===== src/rtl/sram_bus_pkg.sv =====
// Shared definitions for the core-bus SRAM responder and its helpers.
// Holds the bus widths, the FSM state type and the wait-parameter legality check.
package sram_bus_pkg;

    localparam int unsigned BUS_AW = 24;
    localparam int unsigned BUS_DW = 16;

    typedef enum logic [2:0] {
        IDLE,
        RD,
        WR,
        WR_REC,
        DONE
    } state_t;

    // Wait counts must fit the 4-bit timer and be at least one cycle.
    function automatic bit wait_legal(input int unsigned w);
        return (w >= 1) && (w <= 15);
    endfunction

endpackage


===== src/rtl/sram_wait_timer.sv =====
// 4-bit loadable down-counter with a zero flag, used to time SRAM strobes.
// It stops at zero rather than wrapping.
module sram_wait_timer (
    input  logic       clk,
    input  logic       rst,
    input  logic       load,
    input  logic       en,
    input  logic [3:0] load_value,
    output logic       zero
);

    logic [3:0] count;

    always_ff @(posedge clk or posedge rst) begin
        if (rst) begin
            count <= '0;
        end else if (load) begin
            count <= load_value;
        end else if (en && (count != '0)) begin
            count <= count - 4'd1;
        end
    end

    assign zero = (count == '0);

endmodule


===== src/rtl/sram_responder.sv =====
// Core-bus responder driving a 16-bit asynchronous SRAM with programmable wait cycles.
// core_hold decodes from registered state only, so req never reaches it combinationally.
module sram_responder
    import sram_bus_pkg::*;
#(
    parameter int unsigned RD_WAIT = 4,
    parameter int unsigned WR_WAIT = 4,
    parameter int unsigned MEM_AW  = 23
) (
    input  logic              clk,
    input  logic              rst,
    input  logic              req,
    input  logic [BUS_AW-1:0] addr,
    input  logic              write_enable,
    input  logic [BUS_DW-1:0] write_data,
    output logic [BUS_DW-1:0] read_data,
    output logic              core_hold,
    output logic [MEM_AW-1:0] mem_addr,
    output logic [BUS_DW-1:0] mem_dq_out,
    input  logic [BUS_DW-1:0] mem_dq_in,
    output logic              mem_dq_oe,
    output logic              mem_ce_n,
    output logic              mem_oe_n,
    output logic              mem_we_n
);

    if (!wait_legal(RD_WAIT)) begin : g_bad_rd_wait
        $error("RD_WAIT must be in 1..15");
    end
    if (!wait_legal(WR_WAIT)) begin : g_bad_wr_wait
        $error("WR_WAIT must be in 1..15");
    end
    if ((MEM_AW < 1) || (MEM_AW > BUS_AW)) begin : g_bad_mem_aw
        $error("MEM_AW must be in 1..BUS_AW");
    end

    state_t     state;
    logic       accept;
    logic       in_range;
    logic       timer_load;
    logic       timer_en;
    logic       timer_zero;
    logic [3:0] timer_value;

    assign accept      = ((state == IDLE) || (state == DONE)) && req;
    assign in_range    = ((addr >> MEM_AW) == '0);
    assign timer_load  = accept && in_range;
    assign timer_en    = (state == RD) || (state == WR);
    assign timer_value = write_enable ? 4'(WR_WAIT - 1) : 4'(RD_WAIT - 1);
    assign core_hold   = (state == RD) || (state == WR) || (state == WR_REC);

    sram_wait_timer u_timer (
        .clk        (clk),
        .rst        (rst),
        .load       (timer_load),
        .en         (timer_en),
        .load_value (timer_value),
        .zero       (timer_zero)
    );

    always_ff @(posedge clk or posedge rst) begin
        if (rst) begin
            state      <= IDLE;
            read_data  <= '0;
            mem_addr   <= '0;
            mem_dq_out <= '0;
            mem_dq_oe  <= 1'b0;
            mem_ce_n   <= 1'b1;
            mem_oe_n   <= 1'b1;
            mem_we_n   <= 1'b1;
        end else begin
            case (state)
                IDLE, DONE: begin
                    mem_ce_n  <= 1'b1;
                    mem_oe_n  <= 1'b1;
                    mem_we_n  <= 1'b1;
                    mem_dq_oe <= 1'b0;
                    state     <= IDLE;
                    if (req) begin
                        mem_addr <= addr[MEM_AW-1:0];
                        if (!in_range) begin
                            // Out-of-range: no SRAM cycle, reads return zero, writes vanish.
                            state <= DONE;
                            if (!write_enable) begin
                                read_data <= '0;
                            end
                        end else if (write_enable) begin
                            state      <= WR;
                            mem_dq_out <= write_data;
                            mem_ce_n   <= 1'b0;
                            mem_we_n   <= 1'b0;
                            mem_dq_oe  <= 1'b1;
                        end else begin
                            state    <= RD;
                            mem_ce_n <= 1'b0;
                            mem_oe_n <= 1'b0;
                        end
                    end
                end
                RD: begin
                    if (timer_zero) begin
                        read_data <= mem_dq_in;
                        mem_ce_n  <= 1'b1;
                        mem_oe_n  <= 1'b1;
                        state     <= DONE;
                    end
                end
                WR: begin
                    if (timer_zero) begin
                        mem_ce_n <= 1'b1;
                        mem_we_n <= 1'b1;
                        state    <= WR_REC;
                    end
                end
                WR_REC: begin
                    // Data and address stay driven one extra cycle after we_n rises.
                    mem_dq_oe <= 1'b0;
                    state     <= DONE;
                end
                default: begin
                    state <= IDLE;
                end
            endcase
        end
    end

endmodule


===== config.mk =====
export PLATFORM = ihp-sg13g2
export DESIGN_NAME = sram_responder
export DESIGN_NICKNAME = d
export VERILOG_FILES = /design/src/rtl/sram_bus_pkg.sv /design/src/rtl/sram_wait_timer.sv /design/src/rtl/sram_responder.sv
export SDC_FILE = /design/constraint.sdc
export NUM_CORES = 1
export LEC_CHECK = 0
export BUFFER_PORTS_ARGS = -buffer_cell sg13g2_buf_1
export CORE_UTILIZATION = 35
export CTS_CLUSTER_SIZE = 6
export DETAILED_ROUTE_END_ITERATION = 16
export HOLD_SLACK_MARGIN = 0.15
export SLEW_MARGIN = 20
export SYNTH_ARGS = -nofsm -noshare
export SYNTH_HDL_FRONTEND = slang
export SYNTH_SLANG_ARGS = --single-unit

===== constraint.sdc =====
create_clock -name clk -period 2.41 [get_ports clk]
set_clock_uncertainty 0.2 [all_clocks]
set_input_delay 0.241 -clock clk [delete_from_list [all_inputs] [get_ports clk]]
set_output_delay 0.241 -clock clk [all_outputs]
set_load 0.02 [all_outputs]

==> summary.txt, run 1 <==
Net switching power - 1.28 mW
Post-route setup TNS - 0 ns
Metal3 wire length - 5010 µm
RSZ-0062 raised after global routing - no
Combinational Power Share - 0.361
HP Start - mem_dq_out[14]
Global placer's final weighted congestion - 0.503
Fmax - 507 MHz
Htree depth - 4
Antenna violations before repair - 0
First-pass GRT wire length - 18500 µm
Tot GR Track Use - 0.0711
Metal2 wire length - 7570 µm
Req. time, crit path - 2.42 ns
Fillers - 671
VDD IR max - 7450 µV
Number of setup buffers added after CTS - 0
DP Wirelength - 7910 µm
Die footprint - 23500 µm²
Register area - 3230 µm²
YS warnings - 1
Core area - 13400 µm²
Die X-Extent - 153 µm
Global route overflow - 0
Vias per Instance - 4.93
Cts hold-fix bufs - 102
Netlist Area Pre-Place - 4910 µm²
Largest net degree at the start of global routing - 17
Failing checks - max-fanout violations
Syn_nets - 272
CTS tree - done
Post-Synthesis Cells - 212
Xor/xnor share of the synthesized area - 0.00296
# diodes - 0
Residual DRC count - 0
Worst-Margin Slew - 0.337 ns
Setup CP Type - reg -> reg
Power Total - 5.05 mW
Simple-gate portion of the synthesized area - 0.0813
Clock tree buffer depth - 2
Critical path launch point type - flip-flop
IO Pins - 120
Crit share post-route - 0.818
Status - complete, but fails checks
Vias in the first global route - 2625
# setup viols final - 0
CTS resizes - 0
Seq/Total Area, Yosys - 0.659
Post-synthesis compound-gate area fraction - 0.0518
Row count - 30
Mean area per synthesized cell - 23.2 µm²
Synth unique cells - 25
Initial core utilization - 0.367
Initial drt markers - 126
Sequential power share - 0.473
Syn-to-layout area delta - 66.7%
Internal power - 3.78 mW
Routed WL - 12700 µm
Port bufs - 119
Crit path launch - state[1]
Clock power frac - 0.166
DR WL/cell - 25.7 µm
Power Dens Cells - 618 nW/µm²
Fin. max-slew vios - 0
Post-route ant nets - 0
DRT Pass-1 Iters - 4
Crit. End Element - flip-flop
# Taps - 0
Final hold violations - 0
Die Height - 153 µm
Metal4 WL - 76 µm
Switching share of power - 0.253
CP Max Fanout - 8
R2R Path Start - state[1]
Vias - 2426
Multi-input logic area - 1410 µm²
Post-synthesis mux area share - 0.152
CTS Buf Count - 17
Share of layout cells above drive strength 1 - 0.0427
Fin crit period - 1.97 ns
#FFs+latches synth - 66
Hold Crit Class - reg -> reg
Max-fanout violation count - 1
Critical Path AT - 1.98 ns
Root buffer cell - buf_4
NumNets Final - 540
CTS clk-pin slew, worst paths - 0.03 ns
Largest family of logic cells by synthesized area - multiplexers
Worst-Skew Late Latency - 0.33 ns
Pleak - 401 nW
Relative slew slack - 0.866
Max Cap Viol - 0
TritonCTS Sinks - 66
## cell type report
class / instances / area share
flip-flops and latches: 66 / 0.395
repair buffers: 257 / 0.359
multi-input cells: 114 / 0.173
clock buffers: 17 / 0.0479
inverters: 24 / 0.0160
clock inverters: 14 / 0.00932
## path summary, 6_finish.rpt
path,end,cells after the start,slack (ns)
worst max-delay path,mem_dq_out[2],7,0.44
min in group asynchronous,mem_addr[15],3,0.44
max in group asynchronous,mem_dq_out[10],5,0.99
worst max register to register,mem_dq_out[2],7,0.44
worst min register to register,mem_dq_out[14],1,0.13
worst min-delay path,mem_dq_out[14],1,0.13
## worst max-delay path, stage by stage (launching register included)
cell           delay [ns]
dfrbpq_1             0.18
buf_1                0.13
or2_1                0.18
nor3_2               0.20
nand2_2              0.21
buf_1                0.21
mux2_1               0.16
dlygate4sd3_1        0.38
## state kept, by name, summed over array words and instances, names as in the netlist
register	count
mem_addr	23
mem_ce_n	1
mem_dq_oe	1
mem_dq_out	16
mem_oe_n	1
mem_we_n	1
read_data	16
state	3
u_timer.count	4
## power groups by stage
stage / clock (mW) / sequential, mW / combinational (mW)
finish: 0.839 / 2.39 / 1.82
global route: 0.903 / 2.44 / 1.96
CTS: 0.848 / 2.39 / 1.74
detailed placement: 0 / 2.39 / 1.18
global placement: 0 / 2.38 / 1.17
floorplan: 0 / 2.63 / 0.530
## Yosys cell counts (all sizes together)
library cell / instances / area share
nor2: 4 / 0.0059
or3: 1 / 0.0026
or4: 1 / 0.0030
o21ai: 23 / 0.043
nor2b: 2 / 0.0037
buf: 8 / 0.027
a21oi: 5 / 0.0092
and3: 1 / 0.0026
nor4: 3 / 0.0089
mux2: 41 / 0.15
and2: 1 / 0.0018
dfrbpq: 66 / 0.66
nor3: 2 / 0.0052
or2: 3 / 0.0055
nand2b: 5 / 0.010
inv: 24 / 0.027
nand2: 21 / 0.032
xnor2: 1 / 0.0030
## kinds of logic (layout without fill, tap and decap cells)
group | count (synthesis) | count (layout)
flip-flops | 66 | 66
AND/OR/NAND/NOR | 44 | 44
multiplexers | 41 | 41
buffers and inverters | 32 | 312
AO/OA/AOI/OAI | 28 | 28
XOR/XNOR | 1 | 1
## placed cells by master, fill, tap and decap left out, drive strengths merged, types with 4 or more instances in the layout
| cell type | Yosys | layout |
|---|---|---|
| a21oi | 5 | 5 |
| o21ai | 23 | 23 |
| inv | 24 | 38 |
| nand2b | 5 | 5 |
| nor2 | 4 | 4 |
| dfrbpq | 66 | 66 |
| mux2 | 41 | 41 |
| buf | 8 | 156 |
| nand2 | 21 | 21 |
| dlygate4sd3 | 0 | 118 |
## per-stage QoR
stage           util  std cells  hold slack (ns)  instance area (µm²)  worst slack, ns
6_report       0.611        492            0.126                 8180            0.438
5_1_grt        0.611        492            0.152                 8180            0.312
4_1_cts        0.591        476          -0.0970                 7920            0.459
3_5_place_dp   0.432        343           0.0816                 5780            0.831
3_3_place_gp   0.432        343           0.0796                 5780            0.905
2_1_floorplan      -        212           0.0654                 4910            0.607
## per-layer routing
layer	vias to the layer above	part of all wire	GRT usage
Metal1	1307	-	-
Metal4	0	0.0060	0
Metal3	16	0.40	0.102
Metal2	1103	0.60	0.193
Metal5	-	0	0
Power figures use the tool's default switching activity.
==> run 2, diff against run 1 <==
==> constraint.sdc (replaced) <==
create_clock -name clk -period 1.95 [get_ports clk]
set_clock_uncertainty 0.2 [all_clocks]
set_input_delay 0.195 -clock clk [delete_from_list [all_inputs] [get_ports clk]]
set_output_delay 0.195 -clock clk [all_outputs]
set_load 0.02 [all_outputs]
==> run 2 against run 1 <==
  * The run still ends with max-fanout violations unresolved
  * Non-clock buffer count up 6
  * Largest cell class unchanged
  * Wire length is 1.9% lower
  * Highest routed layer unchanged
  * Worst hold slack better by 0.0038 ns
  * Global-route usage barely moved
  * Setup slack lost 0.29 ns
  * Combinational power grew 24%
  * Critical path depth shrank 1
==> summary.txt, run 2 (same netlist as run 1, synthesis figures left out) <==
Global route overflow - 0
Post-route setup TNS - 0 ns
VDD IR max - 20400 µV
Port bufs - 119
RSZ-0062 raised after global routing - no
Power Dens Cells - 759 nW/µm²
Htree depth - 4
R2R Path Start - state[1]
IO Pins - 120
Biggest regs - mem_addr x23, mem_dq_out x16, read_data x16
Hold Crit Class - reg -> reg
Vias per Instance - 4.87
Critical path launch point type - flip-flop
HP Start - u_timer.count[2]
# Taps - 0
First-pass GRT wire length - 18700 µm
NumNets Final - 546
Row count - 30
Final hold violations - 0
Syn-to-layout area delta - 67.6%
Fin crit period - 1.81 ns
Max reg flops - 23
DRT Pass-1 Iters - 4
Tot GR Track Use - 0.0707
Vias in the first global route - 2717
Largest net degree at the start of global routing - 17
CTS Buf Count - 17
Die X-Extent - 153 µm
DR WL/cell - 24.9 µm
Die footprint - 23500 µm²
CP Max Fanout - 8
Initial drt markers - 88
Core area - 13400 µm²
Post-route ant nets - 0
Relative slew slack - 0.894
Routed WL - 12400 µm
Initial core utilization - 0.367
Global placer's final weighted congestion - 0.500
Biggest register - mem_addr
Status - complete, but fails checks
Metal3 wire length - 4940 µm
Commonest cells after routing, fill and taps aside - buf_1 (143), dlygate4sd3_1 (118), dfrbpq_1 (66), mux2_1 (41), inv_1 (38)
Metal2 wire length - 7390 µm
Root buffer cell - buf_4
Vias - 2425
Worst-Margin Slew - 0.267 ns
# setup viols final - 0
Commonest non-fill, non-tap cell in the layout - buf_1
CTS tree - done
Worst-Skew Late Latency - 0.32 ns
Share of layout cells above drive strength 1 - 0.0462
# diodes - 0
Setup CP Type - reg -> reg
Critical Path AT - 1.81 ns
Crit share post-route - 0.926
Crit. End Element - flip-flop
Fmax - 554 MHz
Antenna violations before repair - 0
DP Wirelength - 7860 µm
Max Cap Viol - 0
Pleak - 399 nW
Crit path launch - state[1]
Failing checks - max-fanout violations
CTS clk-pin slew, worst paths - 0.03 ns
Fin. max-slew vios - 0
TritonCTS Sinks - 66
Metal4 WL - 84 µm
Die Height - 153 µm
Max-fanout violation count - 1
Req. time, crit path - 1.96 ns
Residual DRC count - 0
Power Total - 6.24 mW
Final hold slack - 0.129 ns
Clock tree buffer depth - 2
run 2: cell count changes in the layout (fill, tap and decap cells not counted):
cell   before  now
buf_2       0    2
buf_1     139  143
run 2: power breakdown:
| part | total, mW | switching [mW] | internal [mW] |
|---|---|---|---|
| combinational | 2.26 | 0.945 | 1.32 |
| clock | 1.03 | 0.392 | 0.638 |
| sequential | 2.95 | 0.226 | 2.72 |
| total | 6.24 | 1.56 | 4.68 |
run 2: repair_timing:
action | in CTS | in global routing
hold buffers | 102 | 16
gates resized for setup | 0 | 1
endpoints found under the hold margin | 67 | 15
setup buffers | 0 | 2
endpoints found under the setup margin | 0 | 10
run 2: area by class of cell:
cell class,instances,area [µm²]
fill,664,5160
clock inverter,14,76.2
clock buffer,17,392
multi-input combinational,114,1410
inverter,24,131
timing repair buffer,263,2980
sequential,66,3230
run 2: metrics by stage:
step | setup WS [ns] | instance area [µm²] | std cells | utilization
finish | 0.145 | 8230 | 498 | 0.614
detailed placement | 0.488 | 5820 | 347 | 0.434
floorplan | 0.193 | 4910 | 212 | -
CTS | 0.109 | 7950 | 480 | 0.594
global placement | 0.521 | 5820 | 347 | 0.434
global route | 0.0415 | 8230 | 498 | 0.614
run 2: per-layer routing:
metal,track usage,part of all wire
Metal3,0.105,0.40
Metal4,0,0.0068
Metal2,0.188,0.60
Metal5,0,0
run 2: worst paths after layout:
check | slack, ns | cells past startpoint | to
max | 0.14 | 6 | mem_addr[16]
min | 0.13 | 2 | u_timer.count[3]
max reg2reg | 0.14 | 6 | mem_addr[16]
min reg2reg | 0.13 | 2 | u_timer.count[3]
max in group asynchronous | 0.73 | 5 | mem_dq_out[3]
min in group asynchronous | 0.36 | 3 | mem_addr[5]
run 2: critical path, stage by stage, from the launching register on:
cell and delay (ns):
dfrbpq_1 0.18, buf_1 0.14, nor2_1 0.11, nand2_1 0.26, buf_1 0.24, mux2_1 0.16, dlygate4sd3_1 0.39
==> run 3, diff against run 2 <==
--- a/config.mk
+++ b/config.mk
@@ -10,6 +10,7 @@
 export CTS_CLUSTER_SIZE = 6
 export DETAILED_ROUTE_END_ITERATION = 16
 export HOLD_SLACK_MARGIN = 0.15
+export SETUP_SLACK_MARGIN = 0.5
 export SLEW_MARGIN = 20
 export SYNTH_ARGS = -nofsm -noshare
 export SYNTH_HDL_FRONTEND = slang
==> constraint.sdc (replaced) <==
create_clock -name clk -period 1.95 [get_ports clk]
set_clock_uncertainty 0.2 [all_clocks]
set_input_delay 0.195 -clock clk [delete_from_list [all_inputs] [get_ports clk]]
set_output_delay 0.195 -clock clk [all_outputs]
set_load 0.1 [all_outputs]
==> run 3 against run 2 <==
  * The flow still finishes with violations (max-fanout violations)
  * Non-clock buffer count down 2
  * Setup slack improved by 0.45 ns
  * Wire length is 0.31% higher
  * Design area shrank 0.11%
  * Clock-buffer cell count is the same
  * Critical path depth shrank 3
  * Sequential cell count stayed put
  * First-iteration DRC count grew 42%
  * Sequential power is essentially flat
  * Total power increased by 27%
  * Utilization down 0.068 points
==> summary.txt, run 3 (same netlist as run 1, synthesis figures left out) <==
Status - complete, but fails checks
Failing checks - max-fanout violations
# Taps - 0
Internal power - 4.65 mW
Crit. End Element - primary output
NumNets Final - 544
Syn-to-layout area delta - 67.4%
RSZ-0062 raised after global routing - no
Power Dens Cells - 963 nW/µm²
Fin crit period - 1.36 ns
Die footprint - 23500 µm²
DRT Pass-1 Iters - 4
Sequential power share - 0.369
Post-route ant nets - 0
Post-route setup TNS - 0 ns
CP max stage delay - 0.25 ns
Global route overflow - 0
DR top layer - Metal4
IO Pins - 120
Setup CP Type - reg -> out
Switching share of power - 0.413
Vias - 2433
Largest net degree at the start of global routing - 17
Core area - 13400 µm²
Tot GR Track Use - 0.0704
Hold Crit Class - reg -> reg
Crit share post-route - 0.696
Clock tree buffer depth - 2
Port bufs - 119
Max reg flops - 23
Power Total - 7.91 mW
Relative slew slack - 0.826
Metal2 wire length - 7050 µm
Final hold violations - 0
Max Cap Viol - 0
# setup viols final - 0
Root buffer cell - buf_4
Crit path max-delay cell type - dfrbpq_1
Pleak - 400 nW
Initial core utilization - 0.367
Commonest cells after routing, fill and taps aside - buf_1 (141), dlygate4sd3_1 (118), dfrbpq_1 (66), mux2_1 (41), inv_1 (37)
DR WL/cell - 25.1 µm
Number of buffers and inverters on the critical path - 1
VDD IR max - 16400 µV
Biggest regs - mem_addr x23, mem_dq_out x16, read_data x16
TritonCTS Sinks - 66
Die X-Extent - 153 µm
Fmax - 736 MHz
Placed insts - 344
Clock power frac - 0.129
Fin area - 8220 µm²
Net switching power - 3.27 mW
Worst-Skew Late Latency - 0.33 ns
CTS clk-pin slew, worst paths - 0.03 ns
Row count - 30
Commonest non-fill, non-tap cell in the layout - buf_1
CTS tree - done
CP Max Fanout - 8
Die Height - 153 µm
Global placer's final weighted congestion - 0.505
Residual DRC count - 0
Routed WL - 12400 µm
Antenna violations before repair - 0
Crit-path most repeated cell - nor2_1
Biggest register - mem_addr
Fin. max-slew vios - 0
# diodes - 0
DP Wirelength - 7880 µm
Dpl cell area - 5800 µm²
Critical Path AT - 0.96 ns
Place WS - 0.499 ns
Finished Layout Cells - 496
Final hold slack - 0.126 ns
Final WS setup - 0.592 ns
Vias in the first global route - 2715
Fillers - 662
Initial drt markers - 125
Combinational Power Share - 0.502
Final Core Density - 0.614
First-pass GRT wire length - 18400 µm
Vias per Instance - 4.91
Max-fanout violation count - 1
Worst-Margin Slew - 0.436 ns
Critical path launch point type - flip-flop
CP cell instances - nor2_1 > nor2_1 > buf_2
Htree depth - 4
Metal3 wire length - 5330 µm
CTS Buf Count - 17
Crit-path leading delay family - flip-flops
Metal4 WL - 68 µm
Share of layout cells above drive strength 1 - 0.0504
Req. time, crit path - 1.55 ns
==> run 3: cell type report <==
class	instances	area [µm²]	area share
clock buffers	17	392	0.0477
clock inverters	14	76.2	0.00927
inverters	24	132	0.0161
multi-input cells	114	1420	0.172
flip-flops and latches	66	3230	0.393
repair buffers	261	2970	0.361
==> run 3: worst paths after layout <==
| kind | cells past startpoint | endpoint | from | slack [ns] |
|---|---|---|---|---|
| worst max-delay path | 3 | core_hold | state[0] | 0.59 |
| worst min-delay path | 2 | read_data[3] | read_data[3] | 0.13 |
| worst max register to register | 4 | state[2] | state[0] | 0.61 |
| worst min register to register | 2 | read_data[3] | read_data[3] | 0.13 |
| max in group asynchronous | 5 | mem_dq_out[1] | rst | 0.75 |
| min in group asynchronous | 3 | read_data[2] | rst | 0.33 |
==> run 3: routing by layer <==
metal	global-route usage	vias up
Metal4	0.000968	0
Metal5	0	-
Metal2	0.178	1108
Metal1	-	1313
Metal3	0.110	12
==> run 3: what timing repair did <==
item                                   in CTS  in global routing
setup endpoints to repair                   9                 17
hold buffers                              101                 17
pin swaps                                   2                  1
gates resized for setup                     1                  1
endpoints found under the hold margin      72                 17
setup buffers                               1                  2
==> run 3: power groups by stage <==
stage,sequential (mW),combinational [mW],clock (mW)
4_1_cts,2.91,3.76,1.05
2_1_floorplan,4.88,0.760,0
5_1_grt,2.98,4.14,1.12
6_report,2.92,3.97,1.02
3_5_place_dp,2.95,3.20,0
3_3_place_gp,2.94,3.18,0
==> run 3: worst register-to-register path, stage delays in order, from the launching register on <==
cell           delay (ns)
dfrbpq_1             0.23
nor2_1               0.13
nand2_2              0.16
o21ai_1              0.11
dlygate4sd3_1        0.38
